`src/rtl/serial_rx_sipo.sv`:
```
// Oversampling serial receiver: start/8 data (MSB first)/stop frames are
// recovered into a holding register with a valid/rd handshake and error flags.
module serial_rx_sipo #(
    parameter int OVERSAMPLE = 16,   // sample_en ticks per bit, even and >= 4
    parameter int DATA_BITS  = 8     // payload bits per frame, >= 2
) (
    input  logic                 clk,
    input  logic                 reset_n,
    input  logic                 serial_in,
    input  logic                 sample_en,
    input  logic                 rd,
    output logic [DATA_BITS-1:0] data_out,
    output logic                 data_valid,
    output logic                 framing_err,
    output logic                 overrun_err,
    output logic                 busy
);

    localparam int CNT_W = $clog2(OVERSAMPLE);
    localparam int BIT_W = $clog2(DATA_BITS + 1);

    localparam logic [CNT_W-1:0] CNT_HALF_LAST = CNT_W'(OVERSAMPLE / 2 - 1);
    localparam logic [CNT_W-1:0] CNT_FULL_LAST = CNT_W'(OVERSAMPLE - 1);
    localparam logic [BIT_W-1:0] BIT_LAST      = BIT_W'(DATA_BITS - 1);

    typedef enum logic [1:0] {
        IDLE  = 2'd0,
        START = 2'd1,
        DATA  = 2'd2,
        STOP  = 2'd3
    } state_t;

    logic [1:0]           sync_reg;
    logic                 rx_s;

    state_t               state_reg, state_next;
    logic [CNT_W-1:0]     cnt_reg, cnt_next;
    logic [BIT_W-1:0]     bitn_reg, bitn_next;
    logic [DATA_BITS-1:0] shift_reg, shift_next;
    logic                 busy_reg;
    logic                 load;

    logic [DATA_BITS-1:0] data_reg, data_next;
    logic                 valid_reg, valid_next;
    logic                 ferr_reg, ferr_next;
    logic                 oerr_reg, oerr_next;

    // Two-flop synchronizer; resets to the idle-high line level.
    always_ff @(posedge clk or negedge reset_n) begin
        if (!reset_n) begin
            sync_reg <= 2'b11;
        end else begin
            sync_reg <= {sync_reg[0], serial_in};
        end
    end

    assign rx_s = sync_reg[1];

    always_ff @(posedge clk or negedge reset_n) begin
        if (!reset_n) begin
            state_reg <= IDLE;
            cnt_reg   <= '0;
            bitn_reg  <= '0;
            shift_reg <= '0;
            busy_reg  <= 1'b0;
        end else begin
            state_reg <= state_next;
            cnt_reg   <= cnt_next;
            bitn_reg  <= bitn_next;
            shift_reg <= shift_next;
            busy_reg  <= (state_next != IDLE);
        end
    end

    always_comb begin
        state_next = state_reg;
        cnt_next   = cnt_reg;
        bitn_next  = bitn_reg;
        shift_next = shift_reg;
        load       = 1'b0;

        if (sample_en) begin
            case (state_reg)
                IDLE: begin
                    if (!rx_s) begin
                        state_next = START;
                        cnt_next   = '0;
                    end
                end
                START: begin
                    // Re-check the line half a bit later to reject glitches.
                    if (cnt_reg == CNT_HALF_LAST) begin
                        cnt_next = '0;
                        if (!rx_s) begin
                            state_next = DATA;
                            bitn_next  = '0;
                        end else begin
                            state_next = IDLE;
                        end
                    end else begin
                        cnt_next = cnt_reg + 1'b1;
                    end
                end
                DATA: begin
                    if (cnt_reg == CNT_FULL_LAST) begin
                        shift_next = {shift_reg[DATA_BITS-2:0], rx_s};
                        cnt_next   = '0;
                        bitn_next  = bitn_reg + 1'b1;
                        if (bitn_reg == BIT_LAST) begin
                            state_next = STOP;
                        end
                    end else begin
                        cnt_next = cnt_reg + 1'b1;
                    end
                end
                STOP: begin
                    // Load at mid stop bit so back-to-back frames are not missed.
                    if (cnt_reg == CNT_FULL_LAST) begin
                        load       = 1'b1;
                        cnt_next   = '0;
                        state_next = IDLE;
                    end else begin
                        cnt_next = cnt_reg + 1'b1;
                    end
                end
                default: begin
                    state_next = IDLE;
                    cnt_next   = '0;
                end
            endcase
        end
    end

    // Holding register: a load always beats a simultaneous rd.
    always_comb begin
        data_next  = data_reg;
        valid_next = valid_reg;
        ferr_next  = ferr_reg;
        oerr_next  = oerr_reg;

        if (load) begin
            data_next  = shift_reg;
            valid_next = 1'b1;
            ferr_next  = ~rx_s;
            if (rd) begin
                oerr_next = 1'b0;
            end else if (valid_reg) begin
                oerr_next = 1'b1;
            end
        end else if (rd && valid_reg) begin
            valid_next = 1'b0;
            ferr_next  = 1'b0;
            oerr_next  = 1'b0;
        end
    end

    always_ff @(posedge clk or negedge reset_n) begin
        if (!reset_n) begin
            data_reg  <= '0;
            valid_reg <= 1'b0;
            ferr_reg  <= 1'b0;
            oerr_reg  <= 1'b0;
        end else begin
            data_reg  <= data_next;
            valid_reg <= valid_next;
            ferr_reg  <= ferr_next;
            oerr_reg  <= oerr_next;
        end
    end

    assign data_out    = data_reg;
    assign data_valid  = valid_reg;
    assign framing_err = ferr_reg;
    assign overrun_err = oerr_reg;
    assign busy        = busy_reg;

endmodule

```
`config.mk`:
```
export PLATFORM = ihp-sg13g2
export DESIGN_NAME = serial_rx_sipo
export DESIGN_NICKNAME = d
export VERILOG_FILES = /design/src/rtl/serial_rx_sipo.sv
export SDC_FILE = /design/constraint.sdc
export NUM_CORES = 1
export LEC_CHECK = 0
export ABC_CLOCK_PERIOD_IN_PS = 1100
export BUFFER_PORTS_ARGS = -buffer_cell sg13g2_buf_1
export CORE_ASPECT_RATIO = 0.8
export CORE_MARGIN = 22
export CORE_UTILIZATION = 51
export CTS_BUF_LIST = sg13g2_buf_16
export DETAILED_ROUTE_END_ITERATION = 6
export HOLD_SLACK_MARGIN = 0.1
export PLACE_DENSITY = 0.76
export SKIP_CTS_REPAIR_TIMING = 1
export SYNTH_ARGS = -nofsm -noshare
export SYNTH_HDL_FRONTEND = slang
export SYNTH_SLANG_ARGS = --single-unit
```
`constraint.sdc`:
```
create_clock -name clk -period 1.1 [get_ports clk]
set_input_delay 0.11 -clock clk [delete_from_list [all_inputs] [get_ports clk]]
set_output_delay 0.11 -clock clk [all_outputs]
set_load 0.05 [all_outputs]
```
==> results of run 1 <==
==> critical path: cells and delay by family (launching register included) <==
family	cells	cell delay (ns)
buf+inv	1	0.16
compound gates	1	0.09
flops	1	0.18
simple gates	3	0.48
==> power by group <==
part           internal, mW  switching [mW]  total [mW]
clock                  1.18           0.400        1.58
sequential             1.85           0.110        1.96
combinational         0.255           0.355       0.610
==> worst max path at each step <==
stage          startpoint      endpoint  depth (start not counted)
3_5_place_dp    sample_en  state_reg[0]                          6
6_report       cnt_reg[1]          busy                          5
4_1_cts        cnt_reg[1]          busy                          5
3_3_place_gp    sample_en          busy                          6
5_1_grt        cnt_reg[1]          busy                          5
2_1_floorplan  cnt_reg[1]   data_out[0]                          4
==> per-layer routing <==
metal / global-route usage [%] / vias up / part of all wire [%]
Metal5: 0 / - / 0
Metal4: 0 / 0 / 0.72
Metal3: 7.46 / 12 / 46
Metal2: 12.7 / 456 / 54
Metal1: - / 550 / -
==> layout make-up <==
type,instances,area [um2]
Clock buffer,9,408
Timing Repair Buffer,35,281
Sequential cell,32,1570
Inverter,8,43.5
Multi-Input combinational cell,80,914
Fill cell,222,1570
==> kinds of logic after synthesis <==
family | count (synthesis) | synth area share, %
simple gates | 32 | 11.9
mux | 18 | 12.6
flops | 32 | 60.6
compound gates | 30 | 10.9
buf+inv | 12 | 4.07
==> cells in the mapped netlist <==
master | number | share of area [%]
a21o_1 | 2 | 0.98
a21oi_1 | 16 | 5.6
a22oi_1 | 1 | 0.42
and2_1 | 1 | 0.35
and3_1 | 1 | 0.49
and4_1 | 2 | 1.1
buf_1 | 2 | 0.56
buf_8 | 2 | 1.8
dfrbpq_1 | 32 | 61
inv_1 | 8 | 1.7
mux2_1 | 18 | 13
nand2_1 | 6 | 1.7
nand2b_1 | 5 | 1.8
nand3_1 | 3 | 1.1
nand3b_1 | 3 | 1.5
nand4_1 | 2 | 0.84
nor2_1 | 4 | 1.1
nor2_2 | 2 | 0.84
nor2b_1 | 1 | 0.35
nor3_1 | 1 | 0.35
nor4_1 | 1 | 0.42
o21ai_1 | 11 | 3.9
==> per-stage QoR <==
step / util (%) / cell area (um2) / setup slack, ns / hold slack [ns] / instances
finish: 67.1 / 3220 / 0.0752 / 0.135 / 164
global route: 67.1 / 3220 / 0.00793 / 0.143 / 164
CTS: 66.5 / 3180 / 0.0810 / 0.0505 / 161
detailed placement: 58.0 / 2780 / 0.0698 / 0.185 / 152
global placement: 58.0 / 2780 / 0.121 / 0.185 / 152
floorplan: - / 2590 / 0.0641 / 0.161 / 124
==> layout by cell type, fill, tap and decap left out <==
master / instances
nand2_1: 6
nor4_1: 1
nand3b_1: 3
a21o_1: 2
a22oi_1: 1
inv_1: 8
buf_2: 1
and4_1: 2
dfrbpq_1: 32
buf_8: 1
nor2_2: 2
nor2_1: 4
buf_1: 32
mux2_1: 18
nor3_1: 1
nand3_1: 3
nor2b_1: 1
nand2b_1: 5
buf_16: 9
a21oi_1: 16
and2_1: 1
o21ai_1: 11
dlygate4sd3_1: 1
and3_1: 1
nand4_1: 2
==> results_dict.tcl, run 1 <==
set metrics [dict create \
    antenna_cells 0 \
    max_freq_mhz 976 \
    syn_nets 129 \
    timing.rr.start "cnt_reg[1]" \
    worst_slew_pin_slew_ns 0.236 \
    hold_violations 0 \
    place.gp.congestion 0.498 \
    min_period_over_period_pct 93.2 \
    drc 0 \
    slew_headroom_pct 90.6 \
    peakVddDrop_v 0.00658 \
    fin_nets 171 \
    wl_metal2_um 2170 \
    cts_htree_levels 3 \
    grt_pass1_wl_um 6820 \
    cts_max_path_buffers 2 \
    via_per_inst 6.21 \
    die_h_um 108 \
    leakagePower_nw 122 \
    cp.arrival_ns 1.07 \
    period_needed_ns 1.02 \
    finalWirelength_um 4050 \
    clk_latency_ns 0.16 \
    initial_core_util_pct 54.0 \
    cts_tree "built" \
    cts_made_buffers 9 \
    worstHoldPathCells 2 \
    path_max_fanout 4 \
    clock_sinks 32 \
    finalClockSkew_ns 0.00385 \
    cp_cell_sequence "nand4_1, buf_1, nor4_1, a21oi_1, nand2b_1" \
    wl_per_cell_um 24.7 \
    core_area_mm2 0.00479 \
    setup_viol 0 \
    num_vias 1018 \
    crit_type "flip-flop to flip-flop" \
    avgSynthCellArea_um2 20.9 \
    rsz0062_at_grt "no" \
    status "complete, no violations" \
    fanout_violations 0 \
    ioPinCount 17 \
    start_kind "flip-flop" \
    finalSetupTns_ns 0 \
    clk_pin_slew_ns 0.02 \
    dieArea_mm2 0.0133 \
    required_ns 1.14 \
    well_tap_count 0 \
    cp-end-kind "flip-flop" \
    rr_endpoint "busy" \
    synth_cell_types 22 \
    worstHoldEndpoint "overrun_err" \
    ant_nets 0 \
    die_x_um 124 \
    track_usage_pct 4.83 \
    netlist_instances 124 \
    dr_wl_metal3_um 1850 \
    metal4WireLength_um 29 \
    drt-pass1-iter-count 3 \
    globalRouteOverflowTotal 0 \
    r2r_slack_ns 0.08 \
    clock-root-buffer "buf_16" \
    drt_iter0_markers 33 \
    powerDensity_mw_per_mm2 1290 \
    slew_viol_final 0 \
    slowest_stage "nor4_1" \
    grt_max_degree 9 \
    hp-start "rd" \
    io_buffer_count 16 \
    mappedNetlistArea_mm2 0.00259 \
    critPathMaxStageDelay_ns 0.23 \
    grt_pass1_vias 1146 \
    drive_gt1_share_pct 7.93 \
    synth_warnings 1 \
    hpwl_um 3010 \
    antenna_found_initial 0 \
    hold_path_class "primary input to flip-flop" \
    worst_r2r_path_depth 5 \
    ys_seq_area_share_pct 60.6 \
    power_mw 4.16 \
    syn2layout_area_growth_pct 24.3 \
    synth_seq_cells 32 \
    rows 16 \
    max_cap_viol_count 0 \
]
Power figures use the tool's default switching activity.
==> inputs of run 2 (changes only) <==
ABC_AREA = 1   (was default)
==> run 2 against run 1 <==
Design area increased by 1.7%; sequential share of layout area fell by 0.76 points; worst hold slack lost 0.0045 ns; critical path type unchanged; area after synthesis increased by 1.5%; sequential power is 3% lower; clock power hardly changed.
==> results_dict.tcl, run 2 <==
set metrics [dict create \
    fin_cells 201 \
    clock_sinks 32 \
    place.gp.congestion 0.500 \
    antenna_cells 0 \
    cp.arrival_ns 1.06 \
    design_area_mm2 0.00327 \
    grt_pass1_vias 1115 \
    worst_slew_pin_slew_ns 0.224 \
    avgSynthCellArea_um2 16.4 \
    drt-pass1-iter-count 4 \
    track_usage_pct 4.49 \
    core_area_mm2 0.00482 \
    cp_top_family "simple AND/OR/NAND/NOR gates" \
    post-route-worst-setup-slack_ns 0.0592 \
    mappedNetlistArea_mm2 0.00263 \
    finalSetupTns_ns 0 \
    status "complete, no violations" \
    leakagePower_nw 119 \
    num_vias 1132 \
    grt_pass1_wl_um 6580 \
    post_dp_cell_area_mm2 0.00278 \
    cp_cell_sequence "nand2_2, buf_1, nor3_2, nor2_1, nor2_1, nand2_2, o21ai_1" \
    synth_area_leader_cell "dfrbpq_1" \
    max_freq_mhz 961 \
    start_kind "flip-flop" \
    required_ns 1.11 \
    crit_buf_inv 1 \
    hold_path_class "primary input to flip-flop" \
    syn2layout_area_growth_pct 24.5 \
    fin_nets 208 \
    cts_tree "built" \
    pre_cts_ws_ns 0.0716 \
    clk_pin_slew_ns 0.02 \
    powerDensity_mw_per_mm2 1230 \
    rows 16 \
    dr_wl_metal3_um 1900 \
    cts_made_buffers 9 \
    slew_headroom_pct 91.1 \
    ys.flop_type "dfrbpq_1" \
    grt_max_degree 9 \
    clk_latency_ns 0.16 \
    synth_seq_cells 32 \
    ant_nets 0 \
    slew_viol_final 0 \
    antenna_found_initial 0 \
    die_x_um 124 \
    finalClockSkew_ns 0.00156 \
    max_cap_viol_count 0 \
    cp-end-kind "flip-flop" \
    hpwl_um 2990 \
    synth_warnings 1 \
    path_max_fanout 6 \
    power_mw 4.02 \
    whs_ns 0.131 \
    via_per_inst 5.63 \
    peakVddDrop_v 0.00447 \
    critPathMaxStageDelay_ns 0.19 \
    final_core_util_pct 67.8 \
    setup_viol 0 \
    wl_metal2_um 2180 \
    io_buffer_count 16 \
    slowest_stage "dfrbpq_2" \
    clock-root-buffer "buf_16" \
    syn_nets 165 \
    synth_cell_types 20 \
    finalWirelength_um 4140 \
    ioPinCount 17 \
    well_tap_count 0 \
    initial_core_util_pct 54.5 \
    cts_htree_levels 3 \
    globalRouteOverflowTotal 0 \
    wl_per_cell_um 20.6 \
    dp.cells 184 \
    period_needed_ns 1.04 \
    synth.top_cell.area_share_pct 59.7 \
    drive_gt1_share_pct 11.9 \
    dieArea_mm2 0.0134 \
    die_h_um 108 \
    crit_type "flip-flop to flip-flop" \
    min_period_over_period_pct 94.6 \
    ys_seq_area_share_pct 59.7 \
    fanout_violations 0 \
    netlist_instances 160 \
    metal4WireLength_um 62 \
    final_common_cell "nand2_1" \
    drc 0 \
    synth.most_common_cell "nand2_1" \
    layout_common_cells "nand2_1 (35), dfrbpq_1 (31), buf_1 (30)" \
    hold_violations 0 \
    drt_iter0_markers 55 \
    cts_max_path_buffers 2 \
    synthTopCellsByArea "dfrbpq_1 (60%), nand2_1 (9.7%), o21ai_1 (6.9%), inv_1 (4.6%), a21oi_1 (3.1%)" \
    synth_commonest_cells "nand2_1 (35), dfrbpq_1 (32), inv_1 (22), o21ai_1 (20), nor2_1 (11)" \
]
==> run 2: cell types whose count changed after synthesis, moves of 3 or more <==
| cell | change |
|---|---|
| inv_1 | +14 |
| nor2_1 | +7 |
| mux2_1 | -17 |
| a21oi_1 | -7 |
| o21ai_1 | +9 |
| nand2_1 | +29 |
| nand3_1 | +3 |
| nor2b_1 | +3 |
| nand2_2 | +4 |
==> run 2: area by class of cell <==
class	instances	area (um2)
clock buffer	9	408
fill	234	1550
multi-input combinational	102	884
inverter	23	127
timing repair buffer	35	281
sequential	32	1570
==> run 2: kinds of logic after synthesis <==
kind of cell / count (synthesis) / synth area share [%]
simple gates: 72 / 22.9
flops: 32 / 59.7
compound gates: 29 / 10.0
buf+inv: 26 / 6.63
mux: 1 / 0.691
==> run 2: power breakdown <==
| group | total, mW | switching, mW | internal [mW] |
|---|---|---|---|
| clock network | 1.57 | 0.389 | 1.18 |
| logic | 0.545 | 0.357 | 0.188 |
| registers | 1.91 | 0.0831 | 1.82 |
==> run 2: path summary, 6_finish.rpt <==
kind,start,end,slack (ns),cells after the start
worst max-delay path,cnt_reg[0],bitn_reg[1],0.06,7
worst min-delay path,rd,overrun_err,0.13,2
worst max register to register,cnt_reg[0],bitn_reg[1],0.06,7
worst min register to register,sync_reg[0],sync_reg[1],0.19,0
max in group asynchronous,reset_n,state_reg[1],0.56,2
min in group asynchronous,reset_n,shift_reg[7],0.25,1
==> run 2: per-layer routing <==
layer | up-vias | share of wire [%] | global-route usage [%]
Metal1 | 613 | - | -
Metal2 | 504 | 53 | 10.5
Metal3 | 15 | 46 | 7.75
Metal4 | 0 | 1.5 | 0
Metal5 | - | 0 | 0
==> inputs of run 3 (changes only) <==
PLACE_DENSITY = 0.88   (was 0.76)
==> run 3 against run 2 <==
Clock-buffer cell count stayed put; clock skew grew 0.0014 ns; flip-flop and latch count unchanged; fmax is 0.19% lower; critical path depth unchanged; first-iteration DRC count grew to 2.5 times the previous value; clock power barely moved; largest power group unchanged; register-to-register slack about the same; critical path type unchanged; total power up 1.5%; via count rose by 11%.
==> results_dict.tcl, run 3 (synthesized netlist as in run 2, its figures left out) <==
set metrics [dict create \
    status "complete, no violations" \
    antenna_cells 0 \
    max_cap_viol_count 0 \
    dieArea_mm2 0.0134 \
    worst_slew_pin_slew_ns 0.224 \
    clk_pin_slew_ns 0.02 \
    peakVddDrop_v 0.0156 \
    setup_viol 0 \
    leakagePower_nw 123 \
    dp.cells 186 \
    final_common_cell "nand2_1" \
    via_per_inst 6.19 \
    cp.arrival_ns 1.06 \
    cts_tree "built" \
    finalWirelength_um 5070 \
    whs_ns 0.146 \
    finalClockSkew_ns 0.00297 \
    design_area_mm2 0.00329 \
    io_buffer_count 16 \
    ioPinCount 17 \
    die_x_um 124 \
    cts_htree_levels 3 \
    cts_made_buffers 9 \
    drc 0 \
    syn2layout_area_growth_pct 25.4 \
    antenna_found_initial 0 \
    powerDensity_mw_per_mm2 1240 \
    ant_nets 0 \
    slew_headroom_pct 91.1 \
    wl_per_cell_um 25.1 \
    track_usage_pct 5.46 \
    required_ns 1.11 \
    core_area_mm2 0.00482 \
    grt_pass1_vias 1205 \
    drive_gt1_share_pct 12.4 \
    fin_nets 209 \
    cts_max_path_buffers 2 \
    grt_pass1_wl_um 8110 \
    place.gp.congestion 0.501 \
    period_needed_ns 1.04 \
    initial_core_util_pct 54.5 \
    slew_viol_final 0 \
    hold_path_class "primary input to flip-flop" \
    max_freq_mhz 959 \
    hpwl_um 3170 \
    min_period_over_period_pct 94.8 \
    clk_latency_ns 0.16 \
    hold_violations 0 \
    layout_common_cells "nand2_1 (35), dfrbpq_1 (32), buf_1 (29)" \
    cp-end-kind "flip-flop" \
    fin_cells 202 \
    path_max_fanout 5 \
    clock_sinks 32 \
    well_tap_count 0 \
    fanout_violations 0 \
    drt_iter0_markers 138 \
    crit_type "flip-flop to flip-flop" \
    globalRouteOverflowTotal 0 \
    grt_max_degree 9 \
    drt-pass1-iter-count 4 \
    clock-root-buffer "buf_16" \
    post_dp_cell_area_mm2 0.00282 \
    start_kind "flip-flop" \
    num_vias 1251 \
    rows 16 \
    finalSetupTns_ns 0 \
    die_h_um 108 \
    r2r_slack_ns 0.06 \
]
## run 3: cell count changes in the layout (fill, tap and decap cells not counted)
cell,before,now
buf_1,30,29
buf_2,2,3
dfrbpq_2,1,0
buf_8,0,1
dfrbpq_1,31,32
## run 3: final timing paths
path	depth (start not counted)	to	start
worst max register to register	7	shift_reg[0]	cnt_reg[0]
worst min register to register	0	sync_reg[1]	sync_reg[0]
min in group asynchronous	1	bitn_reg[1]	reset_n
max in group asynchronous	3	data_out[7]	reset_n
worst max-delay path	7	shift_reg[0]	cnt_reg[0]
worst min-delay path	2	overrun_err	rd
## run 3: stage by stage
step                util, %  power (mW)  setup WS [ns]
floorplan                 -        2.28          0.227
global placement       58.5        2.39          0.154
detailed placement     58.5        2.43         0.0812
CTS                    67.0        4.04         0.0266
global route           68.3        4.21        -0.0169
finish                 68.3        4.08         0.0572
## run 3: final cells by class
type,instances,area (um2)
Sequential cell,32,1570
Fill cell,202,1530
Multi-Input combinational cell,102,884
Clock buffer,9,408
Timing Repair Buffer,36,307
Inverter,23,127
## run 3: power by group
| part | total [mW] | switching, mW | internal (mW) |
|---|---|---|---|
| Sequential | 1.90 | 0.0839 | 1.82 |
| Combinational | 0.591 | 0.395 | 0.195 |
| Clock | 1.59 | 0.404 | 1.18 |
## run 3: metal layers
| layer | share of wire, % | GRT usage [%] | routed length [um] | vias to the layer above |
|---|---|---|---|---|
| Metal5 | 0.039 | 0 | 2 | - |
| Metal4 | 7.0 | 0.239 | 357 | 2 |
| Metal3 | 39 | 7.48 | 1980 | 58 |
| Metal2 | 54 | 15.1 | 2730 | 568 |
| Metal1 | - | - | - | 623 |
## run 3: worst max-delay path: stages (launching register included)
cell and delay, ns:
dfrbpq_1 0.19, nand2_2 0.11, nor2_2 0.09, nand2_2 0.08
nor2_2 0.10, nand2_2 0.11, buf_1 0.10, o21ai_1 0.12
